File: src/rtl/id_ex_alu_issue.sv
// Decode-and-issue stage: turns a MIPS-I instruction plus register operands into
// ALU op/operands and memory/writeback/branch control, registered in ID/EX.
module id_ex_alu_issue #(
  parameter int N = 32
) (
  input  logic         clk,
  input  logic         rst_n,
  input  logic         instr_valid,
  input  logic [31:0]  instr,
  input  logic [N-1:0] rs_data,
  input  logic [N-1:0] rt_data,
  input  logic         stall,
  input  logic         flush,
  output logic         ex_valid,
  output logic [3:0]   ex_op_code,
  output logic [N-1:0] ex_operand1,
  output logic [N-1:0] ex_operand2,
  output logic [N-1:0] ex_store_data,
  output logic [4:0]   ex_dest_reg,
  output logic         ex_reg_write,
  output logic         ex_mem_read,
  output logic         ex_mem_write,
  output logic         ex_branch,
  output logic         ex_branch_ne,
  output logic         ex_illegal
);

  typedef enum logic [3:0] {
    ALU_SLL = 4'd0, ALU_SRL = 4'd1, ALU_SRA = 4'd2, ALU_ADD = 4'd3, ALU_SUB = 4'd4,
    ALU_AND = 4'd5, ALU_OR  = 4'd6, ALU_XOR = 4'd7, ALU_NOR = 4'd8, ALU_SLT = 4'd9
  } alu_op_t;

  typedef struct packed {
    logic         valid;
    alu_op_t      op;
    logic [N-1:0] operand1;
    logic [N-1:0] operand2;
    logic [N-1:0] store_data;
    logic [4:0]   dest;
    logic         reg_write;
    logic         mem_read;
    logic         mem_write;
    logic         branch;
    logic         branch_ne;
    logic         illegal;
  } id_ex_t;

  logic [5:0]   opcode, funct;
  logic [4:0]   rt, rd;
  logic [N-1:0] imm_se, imm_ze, shamt_ze;
  logic         legal;
  id_ex_t       dec, ex_q;

  assign opcode   = instr[31:26];
  assign rt       = instr[20:16];
  assign rd       = instr[15:11];
  assign funct    = instr[5:0];
  assign imm_se   = N'($signed(instr[15:0]));
  assign imm_ze   = N'(instr[15:0]);
  assign shamt_ze = N'(instr[10:6]);

  // The rs index is resolved by the register file; only rs_data is consumed here.
  logic unused_rs;
  assign unused_rs = ^instr[25:21];

  always_comb begin
    // NOTE: every field gets a default before the case so no path can infer a latch.
    dec            = '0;
    legal          = 1'b1;
    dec.store_data = rt_data;
    dec.operand1   = rs_data;
    unique case (opcode)
      6'h00: begin
        dec.dest      = rd;
        dec.reg_write = 1'b1;
        dec.operand2  = rt_data;
        unique case (funct)
          6'h00: begin dec.op = ALU_SLL; dec.operand1 = shamt_ze; end
          6'h02: begin dec.op = ALU_SRL; dec.operand1 = shamt_ze; end
          6'h03: begin dec.op = ALU_SRA; dec.operand1 = shamt_ze; end
          6'h04: dec.op = ALU_SLL;
          6'h06: dec.op = ALU_SRL;
          6'h07: dec.op = ALU_SRA;
          6'h20, 6'h21: dec.op = ALU_ADD;
          6'h22, 6'h23: dec.op = ALU_SUB;
          6'h24: dec.op = ALU_AND;
          6'h25: dec.op = ALU_OR;
          6'h26: dec.op = ALU_XOR;
          6'h27: dec.op = ALU_NOR;
          6'h2A: dec.op = ALU_SLT;
          default: legal = 1'b0;
        endcase
      end
      6'h08, 6'h09: begin dec.op = ALU_ADD; dec.operand2 = imm_se; dec.dest = rt; dec.reg_write = 1'b1; end
      6'h0A: begin dec.op = ALU_SLT; dec.operand2 = imm_se; dec.dest = rt; dec.reg_write = 1'b1; end
      6'h0C: begin dec.op = ALU_AND; dec.operand2 = imm_ze; dec.dest = rt; dec.reg_write = 1'b1; end
      6'h0D: begin dec.op = ALU_OR;  dec.operand2 = imm_ze; dec.dest = rt; dec.reg_write = 1'b1; end
      6'h0E: begin dec.op = ALU_XOR; dec.operand2 = imm_ze; dec.dest = rt; dec.reg_write = 1'b1; end
      // LUI reuses the shifter: imm << 16.
      6'h0F: begin
        dec.op = ALU_SLL; dec.operand1 = N'(16); dec.operand2 = imm_ze;
        dec.dest = rt; dec.reg_write = 1'b1;
      end
      6'h23: begin
        dec.op = ALU_ADD; dec.operand2 = imm_se; dec.dest = rt;
        dec.reg_write = 1'b1; dec.mem_read = 1'b1;
      end
      6'h2B: begin dec.op = ALU_ADD; dec.operand2 = imm_se; dec.dest = rt; dec.mem_write = 1'b1; end
      6'h04, 6'h05: begin
        dec.op = ALU_SUB; dec.operand2 = rt_data; dec.dest = rt;
        dec.branch = 1'b1; dec.branch_ne = opcode[0];
      end
      default: legal = 1'b0;
    endcase

    if (!legal) begin
      dec         = '0;
      dec.illegal = 1'b1;
    end else begin
      dec.valid = 1'b1;
      if (dec.dest == 5'd0) dec.reg_write = 1'b0;
    end
  end

  // NOTE: sequential state uses non-blocking assignments and is cleared by the async reset.
  always_ff @(posedge clk or negedge rst_n) begin
    if (!rst_n)            ex_q <= '0;
    else if (flush)        ex_q <= '0;
    else if (stall)        ex_q.illegal <= 1'b0;
    else if (!instr_valid) ex_q <= '0;
    else                   ex_q <= dec;
  end

  assign ex_valid      = ex_q.valid;
  assign ex_op_code    = ex_q.op;
  assign ex_operand1   = ex_q.operand1;
  assign ex_operand2   = ex_q.operand2;
  assign ex_store_data = ex_q.store_data;
  assign ex_dest_reg   = ex_q.dest;
  assign ex_reg_write  = ex_q.reg_write;
  assign ex_mem_read   = ex_q.mem_read;
  assign ex_mem_write  = ex_q.mem_write;
  assign ex_branch     = ex_q.branch;
  assign ex_branch_ne  = ex_q.branch_ne;
  assign ex_illegal    = ex_q.illegal;

endmodule

File: config.mk
export PLATFORM = asap7
export DESIGN_NAME = id_ex_alu_issue
export DESIGN_NICKNAME = d
export VERILOG_FILES = /design/src/rtl/id_ex_alu_issue.sv
export SDC_FILE = /design/constraint.sdc
export NUM_CORES = 1
export LEC_CHECK = 0
export CORE_UTILIZATION = 40
export CORNER = WC
export CTS_BUF_LIST = BUFx16f_ASAP7_75t_R
export CTS_CLUSTER_DIAMETER = 8
export CTS_CLUSTER_SIZE = 40
export DETAILED_ROUTE_END_ITERATION = 6
export DONT_BUFFER_PORTS = 1
export PLACE_DENSITY_LB_ADDON = 0.3
export SYNTH_ARGS = -nofsm -noshare
export SYNTH_HDL_FRONTEND = slang
export SYNTH_SLANG_ARGS = --single-unit
export TNS_END_PERCENT = 100
File: constraint.sdc
# times in ps, capacitances in fF
create_clock -name clk -period 650 [get_ports clk]
set_input_delay 130 -clock clk [delete_from_list [all_inputs] [get_ports clk]]
set_output_delay 130 -clock clk [all_outputs]
set_load 2 [all_outputs]
Word-level counts from Yosys, hierarchy flattened
Cells that the tools add are included.
{"block": "word_totals", "in_bits": 101, "output_inout_bits": 112, "word_cells": 75, "regBits": 112}
{"block": "classes", "n_reduce_logical": 16, "n_mux": 21, "n_eq_ne": 26}
{"cell": "2-to-1 mux 112 bit", "n": 2}
{"cell": "2-to-1 mux 111 bit", "n": 1}
{"cell": "2-to-1 mux 105 bit", "n": 1}
{"cell": "one-hot mux 32 bit (3 select lines)", "n": 1}
{"cell": "equality test 6 bit (second input constant)", "n": 11}
{"cell": "one-hot mux 32 bit (2 select lines)", "n": 1}
{"cell": "equality test 6 x 4 -> 1 bit (second input constant)", "n": 7}
{"cell": "one-hot mux 4 bit (9 select lines)", "n": 1}
{"cell": "2-to-1 mux 32 bit", "n": 1}
{"cell": "equality test 6 x 3 -> 1 bit (second input constant)", "n": 5}
{"cell": "one-hot mux 4 bit (7 select lines)", "n": 1}
{"cell": "OR reduction 15 bit", "n": 1}
{"cell": "equality test 6 x 2 -> 1 bit (second input constant)", "n": 2}
{"cell": "zero test 6 bit", "n": 2}
{"cell": "OR reduction 11 bit", "n": 1}
{"cell": "one-hot mux 5 bit (2 select lines)", "n": 1}
{"cell": "OR reduction 2 bit", "n": 5}
{"cell": "OR reduction 9 bit", "n": 1}
{"cell": "2-to-1 mux 1 bit", "n": 8}
{"cell": "OR reduction 4 bit", "n": 2}
{"cell": "OR reduction 3 bit", "n": 2}
{"cell": "zero test 5 bit", "n": 1}
{"cell": "2-to-1 mux 5 bit", "n": 1}
{"cell": "OR reduction 5 bit", "n": 1}
{"cell": "3 further kinds", "n": 3}

Logic depth before layout (Yosys ltp)
Gate-level depths: netlist of run 1.
{"block": "logic_depth", "depth_word": 9, "mapped_depth": 9, "mapped_depth_nobuf": 6}

Worst setup path after synthesis of run 1
Ideal clock, no wire load.
{"block": "synth_timing", "kind": "input -> register", "start": "in instr[31]", "end": "reg ex_q, in the netlist ex_store_data[10]", "arrival_ps": 502.1, "required_ps": 616.7, "cell_stages": 8, "path_slack_ps": 114.6, "n_path_buf": 4, "setup_ps": 33.3, "path_cell_list": "BUFx6f OR4x2 NOR3x1 AO32x2 BUFx2 BUFx3 AO32x1 BUFx2"}
{"block": "synth_via", "elab_chain_cells": 7, "word_cells_on_any_way": 18, "classes_between": "eq/ne: 11; mux: 5; reduce/logical: 2"}
{"item": "from (decl)", "line": "9", "rtl": "input logic [31:0] instr,"}
{"item": "equality test 6 x 3 -> 1 bit, or another cell as far along", "line": "72", "rtl": "unique case (opcode)"}
{"item": "OR reduction 11 bit (no line)"}
{"item": "one-hot mux 1 bit (2 select lines) *", "line": "72"}
{"item": "2-to-1 mux 105 bit *", "line": "116", "rtl": "if (!legal) begin"}
{"item": "2-to-1 mux 112 bit *", "line": "130", "rtl": "else if (!instr_valid) ex_q <= '0;"}
{"item": "2-to-1 mux 111 bit *", "line": "129", "rtl": "else if (stall) ex_q.illegal <= 1'b0;"}
{"item": "2-to-1 mux 112 bit *", "line": "128", "rtl": "else if (flush) ex_q <= '0;"}
{"item": "to (decl)", "line": "52", "rtl": "id_ex_t dec, ex_q;"}
Every way passes the cells marked *; elsewhere a longest branch is shown, timed or not. The select of a mux whose other input is x is not followed.
A chain may end at the register's enable or synchronous reset.

Worst setup path in the final report of run 1
{"block": "layout_timing", "start": "in stall", "end": "reg ex_q, in the netlist ex_operand2[2]"}
{"block": "layout_via", "elab_chain_cells": 1}
{"item": "from (decl)", "line": "12", "rtl": "input logic stall,"}
{"item": "!= test 2 x 1 -> 1 bit (no line)"}
No other way between the ends.

==> results of run 1 <==
-- per-stage QoR --
step | area (um^2) | hold slack (ps)
2_1_floorplan | 86.78 | 101.8
3_3_place_gp | 81.27 | 104.5
3_5_place_dp | 81.27 | 104.6
4_1_cts | 84.65 | 29.89
5_1_grt | 84.65 | 27.63
6_report | 84.65 | 29.81
-- worst max-delay path by stage --
stage | start | end | slack, ps | cells after the start
floorplan | instr[31] | ex_store_data[10]$_DFFE_PN0P_ | 115 | 8
global placement | instr[28] | ex_operand2[6]$_DFFE_PN0P_ | 87 | 6
detailed placement | instr[28] | ex_operand2[28]$_DFFE_PN0P_ | 77 | 6
CTS | instr[28] | ex_operand2[28]$_DFFE_PN0P_ | 147 | 6
global route | instr[28] | ex_operand2[2]$_DFFE_PN0P_ | 122 | 6
finish | stall | ex_operand2[2]$_DFFE_PN0P_ | 136 | 5
-- metal layers --
layer	routed length [um]	GRT usage, %
M2	609	17.22
M3	838	15.85
M4	372	6.551
M5	171	4.169
M6	0	0
M7	0	0
-- final cells by class --
type / count / share of cell area (%)
sequential: 112 / 50.16
timing repair buffer: 4 / 0.3617
tap: 104 / 3.583
multi-input combinational: 216 / 29.42
clock inverter: 7 / 0.5856
tie: 112 / 5.787
clock buffer: 9 / 3.410
inverter: 129 / 6.700
-- placed cells by master, fill, tap and decap left out, types with 2 or more instances in the layout --
master	Yosys	final
BUFx16f	0	9
BUFx2	101	3
AND3x1	29	29
NOR2x1	6	6
AO21x1	17	17
INVx1	129	130
NAND2x1	2	2
OR4x1	2	2
OR2x2	5	5
INVx2	0	2
DFFASRHQNx1	112	112
INVx5	0	2
AO221x2	32	32
OR3x1	3	3
OA211x2	6	6
AND2x2	5	5
TIEHIx1	1	112
AO32x1	83	83
OA21x2	10	10
AND4x1	4	4
-- worst register-to-register path, stage by stage, from the launching register on --
cell and delay [ps]:
DFFASRHQNx1 85, INVx1 41, AND3x1 47, AO221x2 33
-- cell families after synthesis --
group,synth area share (%)
other cells,0.05339
flops,51.82
buf+inv,17.73
compound gates,22.85
simple gates,7.546
-- power by group --
group | switching [mW] | internal (mW)
logic | 0.0127 | 0.00608
registers | 0.000470 | 0.0906
clock network | 0.0601 | 0.0776
total | 0.0733 | 0.174
==> results.toml, run 1 <==
[run_status]
outcome = "finished clean"

[yosys]
synth.top_cells.by_area = "DFFASRHQNx1 (52%), AO32x1 (12%), BUFx2 (9.0%)"
ys_ff_latch = 112
synthDominantCellAreaShare_pct = 51.82
syn_inst = 572
synth_top_cells_by_count = "INVx1 (129), DFFASRHQNx1 (112), BUFx2 (101)"
synth_area_um2 = 81.93
average_instance_area_after_synthesis_um2 = 0.1432
synth-seq-area-share_pct = 51.82
post_synth_num_cell_types = 32
postSynth.asyncResetShare_pct = 100.0
synth-warning-count = 1
synth_top_flop_cell = "DFFASRHQNx1"
netlist.top_cell.by_area = "DFFASRHQNx1"
post-synth-top-count-cell = "INVx1"

[floorplan]
initial_utilization_pct = 40.93
die_w_um = 16.31
die_area_um2 = 266.0
core_area_um2 = 200.2
row_count = 52
boundary_pins = 213
die_h_um = 16.31

[placed_design]
gp_congestion = 0.5963
post-dp-hpwl_mm = 1.468
post-place-ws_ps = 76.69
post-place-cells = 677
place.port_buffers = 0

[cts]
cts_max_level = 3
clock_slew_at_reported_path_ffs_ps = 18
clock_sink_count = 112
clock_latency_on_the_worst_skew_pair_ps = 68
clock_root_buffer = "BUFx16f"
tritoncts = "built"
max_clock_buf_depth = 2
post-cts-setup-buffer-count = 0
number_of_buffers_created_by_cts = 9
ctsHoldBuffers = 0
cts.repair.resized = 0

[worst_setup_path]
timing.critical_path.arrival_ps = 546
critical_path_required_ps = 682
worstReg2RegStart = "ex_operand2[13]$_DFFE_PN0P_"
timing.critical_path.cells = "OR3x1 -> INVx1 -> AO32x2 -> OA211x2 -> AO221x2"
start_kind = "input pin"
worst_setup_slack_for_register_to_register_paths_ps = 415
crit_family = "compound AO/OA/AOI/OAI gates"
worstPathMaxFanout = 89
endpoint_kind = "register"
cpPeakStageDelay_ps = 113
worst_path_cell_with_the_longest_stage_delay = "OA211x2"
r2r-end = "ex_operand2[13]$_DFFE_PN0P_"
cp_num_buf_inv = 1
crit_type = "input pin to register"
timing.reg2reg.worst_path_depth = 3

[sta]
layout_min_cycle_time_ps = 514.0
postLayoutSetupSlackWorst_ps = 136.0
slew_headroom_pct = 39.32
final_max_slew_viol_count = 0
timing.final.setup_violations = 0
grt_setup_unrepaired = "no"
setup_tns_ps = 0
maxClockFrequency_mhz = 1945
fin_crit_sh_pct = 79.08
skew_ps = 0
final_hold_viol_count = 0
worstMarginPinSlew_ps = 194.2

[final_layout]
layout-drive-gt1-share_pct = 13.92
layout-area-overhead-vs-synth_pct = 3.328
multiInputGateArea_um2 = 24.90
filler_cell_count = 950
num_antenna_cells = 0
area.sequential_um2 = 42.46
nets = 685
layoutNonFillerInstCount = 693
postLayoutCoreUtil_pct = 42.29

[route]
vias = 5462
postRouteAntennaNets = 0
via_density_per_instance = 7.882
drt_pass1_iterations = 4
wl_per_cell_um = 2.873
wl_mm = 1.991
drc = 0
drtIter0Drc = 204

[job]
count_of_maximum_capacitance_violations = 0

[pwr]
cellLeakagePower_nw = 719.9
power_density_nw_per_um2 = 2933
ir_drop_uv = 1199
total_power_mw = 0.2483

[global_routing]
wire_length_of_the_first_global_routing_pass_mm = 2.879
number_of_global_route_vias_before_repair = 4935
track_usage_pct = 8.787
grt_overflow_total = 0
largest_net_degree_at_the_start_of_global_routing = 113

[min_path]
worst_hold_path_type = "input pin to async pin"
No activity file was read; power rests on OpenSTA's default activity.
==> run 2, diff against run 1 <==
==> constraint.sdc (replaced) <==
# times in ps, capacitances in fF
create_clock -name clk -period 530 [get_ports clk]
set_input_delay 106 -clock clk [delete_from_list [all_inputs] [get_ports clk]]
set_output_delay 106 -clock clk [all_outputs]
set_load 2 [all_outputs]
==> run 2 against run 1 <==
Against the previous run:
- non-clock buffer count up 7
- global-route usage about the same
- power up 22%
- final cell count up 0.72%
- via count up 1.4%
- clock power up 20%
- clock-buffer cell count unchanged
- hold slack worse by 24 ps
- sequential share of layout area down 0.34 points
- combinational power up 26%
- largest cell class unchanged
- cell area up 0.69%
- wire length up 0.20%
==> results.toml, run 2 (same netlist as run 1, synthesis figures left out) <==
[run_status]
outcome = "finished clean"

[final_layout]
layout-area-overhead-vs-synth_pct = 4.040
layout_commonest_cell = "INVx1"
num_antenna_cells = 0
layoutNonFillerInstCount = 698
area.sequential_um2 = 42.46
finish.instance_area_um2 = 85.23
postLayoutCoreUtil_pct = 42.58
layout-drive-gt1-share_pct = 14.98
filler_cell_count = 972
multiInputGateArea_um2 = 24.90
final_cell_mix = "INVx1 (128), DFFASRHQNx1 (112), TIEHIx1 (112), AO32x1 (83), AO221x2 (32)"
nets = 692

[floorplan]
boundary_pins = 213
die_h_um = 16.31
row_count = 52
core_area_um2 = 200.2
die_w_um = 16.31
initial_utilization_pct = 40.93
die_area_um2 = 266.0

[route]
drtIter0Drc = 195
wl_mm = 1.995
postRouteAntennaNets = 0
wl_per_cell_um = 2.858
via_density_per_instance = 7.937
drt_pass1_iterations = 4
drc = 0
vias = 5540

[sta]
worstMarginPinSlew_ps = 152.3
setup_tns_ps = 0
grt_setup_unrepaired = "no"
slew_headroom_pct = 52.42
finalHoldWorstSlack_ps = 6.131
postLayoutSetupSlackWorst_ps = 70.59
final_max_slew_viol_count = 0
fin_crit_sh_pct = 86.68
skew_ps = 0
timing.final.setup_violations = 0
final_hold_viol_count = 0
layout_min_cycle_time_ps = 459.4
maxClockFrequency_mhz = 2177

[pwr]
cellLeakagePower_nw = 738.1
total_power_mw = 0.3018
ir_drop_uv = 1533
intPower_mw = 0.2129
power_density_nw_per_um2 = 3540
clockPowerShare_pct = 54.9
combinationalPowerShare_pct = 8.0
share_seq_of_total_power_pct = 37.1
switchingPower_mw = 0.08809
p_sw_share_pct = 29.19

[cts]
tritoncts = "built"
cts.repair.resized = 0
max_clock_buf_depth = 2
clock_root_buffer = "BUFx16f"
clock_slew_at_reported_path_ffs_ps = 19
cts_max_level = 3
number_of_buffers_created_by_cts = 9
clock_latency_on_the_worst_skew_pair_ps = 66
ctsHoldBuffers = 0
clock_sink_count = 112
post-cts-setup-buffer-count = 0

[worst_setup_path]
cp-startpoint = "stall"
worst_setup_slack_for_register_to_register_paths_ps = 298
r2r-end = "ex_operand2[10]$_DFFE_PN0P_"
start_kind = "input pin"
worstReg2RegStart = "ex_operand2[10]$_DFFE_PN0P_"
timing.reg2reg.worst_path_depth = 3
critical_path_required_ps = 561
timing.critical_path.arrival_ps = 490
crit_type = "input pin to register"
endpoint_kind = "register"
worstPathMaxFanout = 89

[placed_design]
post-dp-hpwl_mm = 1.466
post_dp_cell_area_um2 = 82.00
post-place-cells = 684
place.port_buffers = 0
gp_congestion = 0.6025
post-place-ws_ps = 11.38

[global_routing]
largest_net_degree_at_the_start_of_global_routing = 113
number_of_global_route_vias_before_repair = 4890
grt_overflow_total = 0
track_usage_pct = 8.751
wire_length_of_the_first_global_routing_pass_mm = 2.865

[min_path]
worst_hold_path_type = "input pin to async pin"

[job]
count_of_maximum_capacitance_violations = 0
## run 2: cell types whose count changed in the layout (fill, tap and decap cells not counted)
cell / delta
BUFx6f: +3
BUFx2: +4
INVx4: -1
INVx1: -2
INVx6: +1
INVx2: +2
INVx5: -2
## run 2: how the worst max path moves through the flow
stage,endpoint,cells after the start
floorplan,ex_store_data[10]$_DFFE_PN0P_,8
CTS,ex_operand2[16]$_DFFE_PN0P_,7
detailed placement,ex_operand2[20]$_DFFE_PN0P_,7
global route,ex_operand2[16]$_DFFE_PN0P_,7
global placement,ex_operand2[20]$_DFFE_PN0P_,7
finish,ex_operand2[16]$_DFFE_PN0P_,6
## run 2: power by group through the flow
| stage | registers [mW] | logic (mW) | clock network [mW] |
|---|---|---|---|
| detailed placement | 0.114 | 0.0239 | 0 |
| CTS | 0.112 | 0.0239 | 0.167 |
| finish | 0.112 | 0.0242 | 0.166 |
| global route | 0.112 | 0.0256 | 0.172 |
| floorplan | 0.114 | 0.0274 | 0 |
| global placement | 0.114 | 0.0236 | 0 |
## run 2: critical path: stages
cell,delay [ps]
OR3x1,67
NOR2x1,25
AO32x2,51
BUFx6f,58
AND5x2,104
AO221x2,55
## run 2: cell type report
cell class	count	share of cell area, %
clock buffer	9	3.387
clock inverter	5	0.4105
inverter	129	6.654
multi-input combinational	216	29.22
sequential	112	49.81
tap	104	3.558
tie	112	5.748
timing repair buffer	11	1.215
## run 2: routing by layer
layer  GRT usage (%)  up-vias  routed length [um]
M7                 0        -                   0
M6                 0        0                   0
M5             3.800        0                 149
M4             6.566      125                 374
M3             15.92      556                 862
M2             17.29     3010                 607
M1                 -     1849                   -
==> run 3, diff against run 2 <==
--- a/config.mk
+++ b/config.mk
@@ -5,6 +5,7 @@
 export SDC_FILE = /design/constraint.sdc
 export NUM_CORES = 1
 export LEC_CHECK = 0
+export ABC_AREA = 1
 export CORE_UTILIZATION = 40
 export CORNER = WC
 export CTS_BUF_LIST = BUFx16f_ASAP7_75t_R
==> run 3 against run 2 <==
Against the previous run:
- sequential share of layout area shrank 8.0 points
- register-to-register slack is essentially flat
- cell area grew 19%
- wire length grew 8.9%
- clock power grew 7%
- synthesized cell count grew 13%
- global-route usage grew 0.052 points
- clock skew is the same
- clock-buffer cell count is the same
- non-clock buffer count grew 7
- fmax grew 5.0%
- hold slack lost 2.4 ps
- largest power group unchanged
- highest routed layer unchanged
==> results.toml, run 3 <==
[run_status]
outcome = "finished clean"

[worst_setup_path]
cpPeakStageDelay_ps = 91
crit_family = "compound AO/OA/AOI/OAI gates"
worstPathMaxFanout = 25
critical_path_required_ps = 557
cp_num_buf_inv = 3
endpoint_kind = "register"
worst_path_cell_with_the_longest_stage_delay = "OR3x1"
timing.critical_path.cells = "INVx2 -> NAND2x1 -> OR3x1 -> INVx6 -> OAI21x1 -> AO21x2 -> BUFx3 -> OAI22x1"
timing.critical_path.arrival_ps = 465
crit_type = "input pin to register"
start_kind = "input pin"

[yosys]
syn_inst = 649
synth-warning-count = 1
post-synth-top-count-cell = "INVx1"
average_instance_area_after_synthesis_um2 = 0.1416
synth_top_cells_by_count = "INVx1 (160), DFFASRHQNx1 (112), OAI22x1 (73)"
ys_ff_latch = 112
post_synth_num_cell_types = 33
netlist.top_cell.by_area = "DFFASRHQNx1"
synth_top_flop_cell = "DFFASRHQNx1"
synth_area_um2 = 91.87
synth-seq-area-share_pct = 46.21
synthDominantCellAreaShare_pct = 46.21
postSynth.asyncResetShare_pct = 100.0
synth.top_cells.by_area = "DFFASRHQNx1 (46%), OAI22x1 (12%), INVx1 (7.6%)"

[final_layout]
final_cell_mix = "INVx1 (158), DFFASRHQNx1 (112), TIEHIx1 (112), OAI22x1 (73), NAND2x1 (50)"
num_antenna_cells = 0
nets = 851
layout_commonest_cell = "INVx1"
filler_cell_count = 1097
layout-area-overhead-vs-synth_pct = 10.46
finish.instance_area_um2 = 101.5
postLayoutCoreUtil_pct = 45.19
layout-drive-gt1-share_pct = 16.42
layoutNonFillerInstCount = 865

[placed_design]
post-place-ws_ps = 26.34
post-place-cells = 849
post_dp_cell_area_um2 = 97.31
place.port_buffers = 0
gp_congestion = 0.5753
post-dp-hpwl_mm = 1.609

[sta]
setup_tns_ps = 0
skew_ps = 0
final_max_slew_viol_count = 0
layout_min_cycle_time_ps = 437.4
finalHoldWorstSlack_ps = 3.732
maxClockFrequency_mhz = 2286
final_hold_viol_count = 0
fin_crit_sh_pct = 82.53
postLayoutSetupSlackWorst_ps = 92.57
timing.final.setup_violations = 0
grt_setup_unrepaired = "no"
worstMarginPinSlew_ps = 191.1
slew_headroom_pct = 40.28

[pwr]
share_seq_of_total_power_pct = 34.4
total_power_mw = 0.3253
clockPowerShare_pct = 54.5
p_sw_share_pct = 32.69
switchingPower_mw = 0.1063
combinationalPowerShare_pct = 11.1
ir_drop_uv = 1810
intPower_mw = 0.2179
cellLeakagePower_nw = 1042
power_density_nw_per_um2 = 3206

[floorplan]
die_h_um = 17.15
die_w_um = 17.15
row_count = 55
boundary_pins = 213
initial_utilization_pct = 40.92
core_area_um2 = 224.5
die_area_um2 = 294.3

[cts]
clock_slew_at_reported_path_ffs_ps = 23
ctsHoldBuffers = 0
cts_max_level = 3
tritoncts = "built"
number_of_buffers_created_by_cts = 9
clock_latency_on_the_worst_skew_pair_ps = 68
clock_root_buffer = "BUFx16f"
cts.repair.resized = 0
post-cts-setup-buffer-count = 0
clock_sink_count = 112
max_clock_buf_depth = 2

[route]
postRouteAntennaNets = 0
wl_per_cell_um = 2.511
vias = 6097
drc = 0
via_density_per_instance = 7.049
wl_mm = 2.172
drt_pass1_iterations = 4
drtIter0Drc = 147

[global_routing]
wire_length_of_the_first_global_routing_pass_mm = 3.295
grt_overflow_total = 0
largest_net_degree_at_the_start_of_global_routing = 113
track_usage_pct = 8.803
number_of_global_route_vias_before_repair = 5865

[job]
count_of_maximum_capacitance_violations = 0

[min_path]
worst_hold_path_type = "input pin to async pin"
==> run 3: changes by cell type in the layout (fill, tap and decap cells not counted), moves of 7 or more <==
| cell | previous run | this run |
|---|---|---|
| AND3x1 | 29 | 38 |
| AO22x1 | 1 | 16 |
| AO21x2 | 0 | 31 |
| INVx1 | 128 | 158 |
| OA21x2 | 10 | 3 |
| AO32x1 | 83 | 2 |
| AND2x2 | 5 | 23 |
| AO221x2 | 32 | 0 |
| OAI21x1 | 0 | 8 |
| AND2x4 | 1 | 17 |
| NAND2x1 | 2 | 50 |
| OAI22x1 | 0 | 73 |
==> run 3: layer usage <==
metal / part of all wire (%) / GRT usage (%) / routed length [um]
M7: 0 / 0 / 0
M6: 0 / 0 / 0
M5: 8.2 / 4.314 / 179
M4: 11 / 3.620 / 235
M3: 47 / 17.07 / 1031
M2: 33 / 18.41 / 726
==> run 3: cell type report <==
type / count / area, um^2 / share of cell area, %
clock buffers: 9 / 2.887 / 2.845
repair buffers: 18 / 1.881 / 1.853
flip-flops and latches: 112 / 42.46 / 41.84
tie cells: 112 / 4.899 / 4.828
well taps: 110 / 3.208 / 3.161
inverters: 167 / 7.552 / 7.443
clock inverters: 7 / 1.283 / 1.264
multi-input cells: 330 / 37.31 / 36.77
==> run 3: worst reg2reg max path, stage by stage, from the launching register on <==
cell and delay (ps):
DFFASRHQNx1 85, INVx1 43, AND3x1 50, AO21x2 26
==> run 3: kinds of logic after synthesis <==
group	count (synthesis)	share of synthesized area (%)
buffers and inverters	206	13.14
AOI/OAI and AO/OA	169	23.03
and+or+nand+nor	161	17.57
DFF	112	46.21
other	1	0.04761
==> run 3: path summary, 6_finish.rpt <==
| kind | from | end | slack (ps) | cells after the start |
|---|---|---|---|---|
| min | rst_n | ex_operand1[30]$_DFFE_PN0P_ | 4 | 0 |
| min in group clk | rt_data[16] | ex_store_data[16]$_DFFE_PN0P_ | 35 | 2 |
| min reg2reg | ex_operand1[9]$_DFFE_PN0P_ | ex_operand1[9]$_DFFE_PN0P_ | 82 | 1 |
| max reg2reg | ex_operand2[15]$_DFFE_PN0P_ | ex_operand2[15]$_DFFE_PN0P_ | 298 | 3 |
| max | instr[26] | ex_operand1[14]$_DFFE_PN0P_ | 93 | 8 |
| max in group asynchronous | rst_n | ex_operand1[31]$_DFFE_PN0P_ | 461 | 0 |
==> run 3: power groups by stage <==
stage / Sequential [mW] / Combinational, mW / Clock, mW
4_1_cts: 0.112 / 0.0361 / 0.180
6_report: 0.112 / 0.0361 / 0.177
3_3_place_gp: 0.114 / 0.0356 / 0
5_1_grt: 0.112 / 0.0383 / 0.185
2_1_floorplan: 0.114 / 0.0345 / 0
3_5_place_dp: 0.114 / 0.0360 / 0
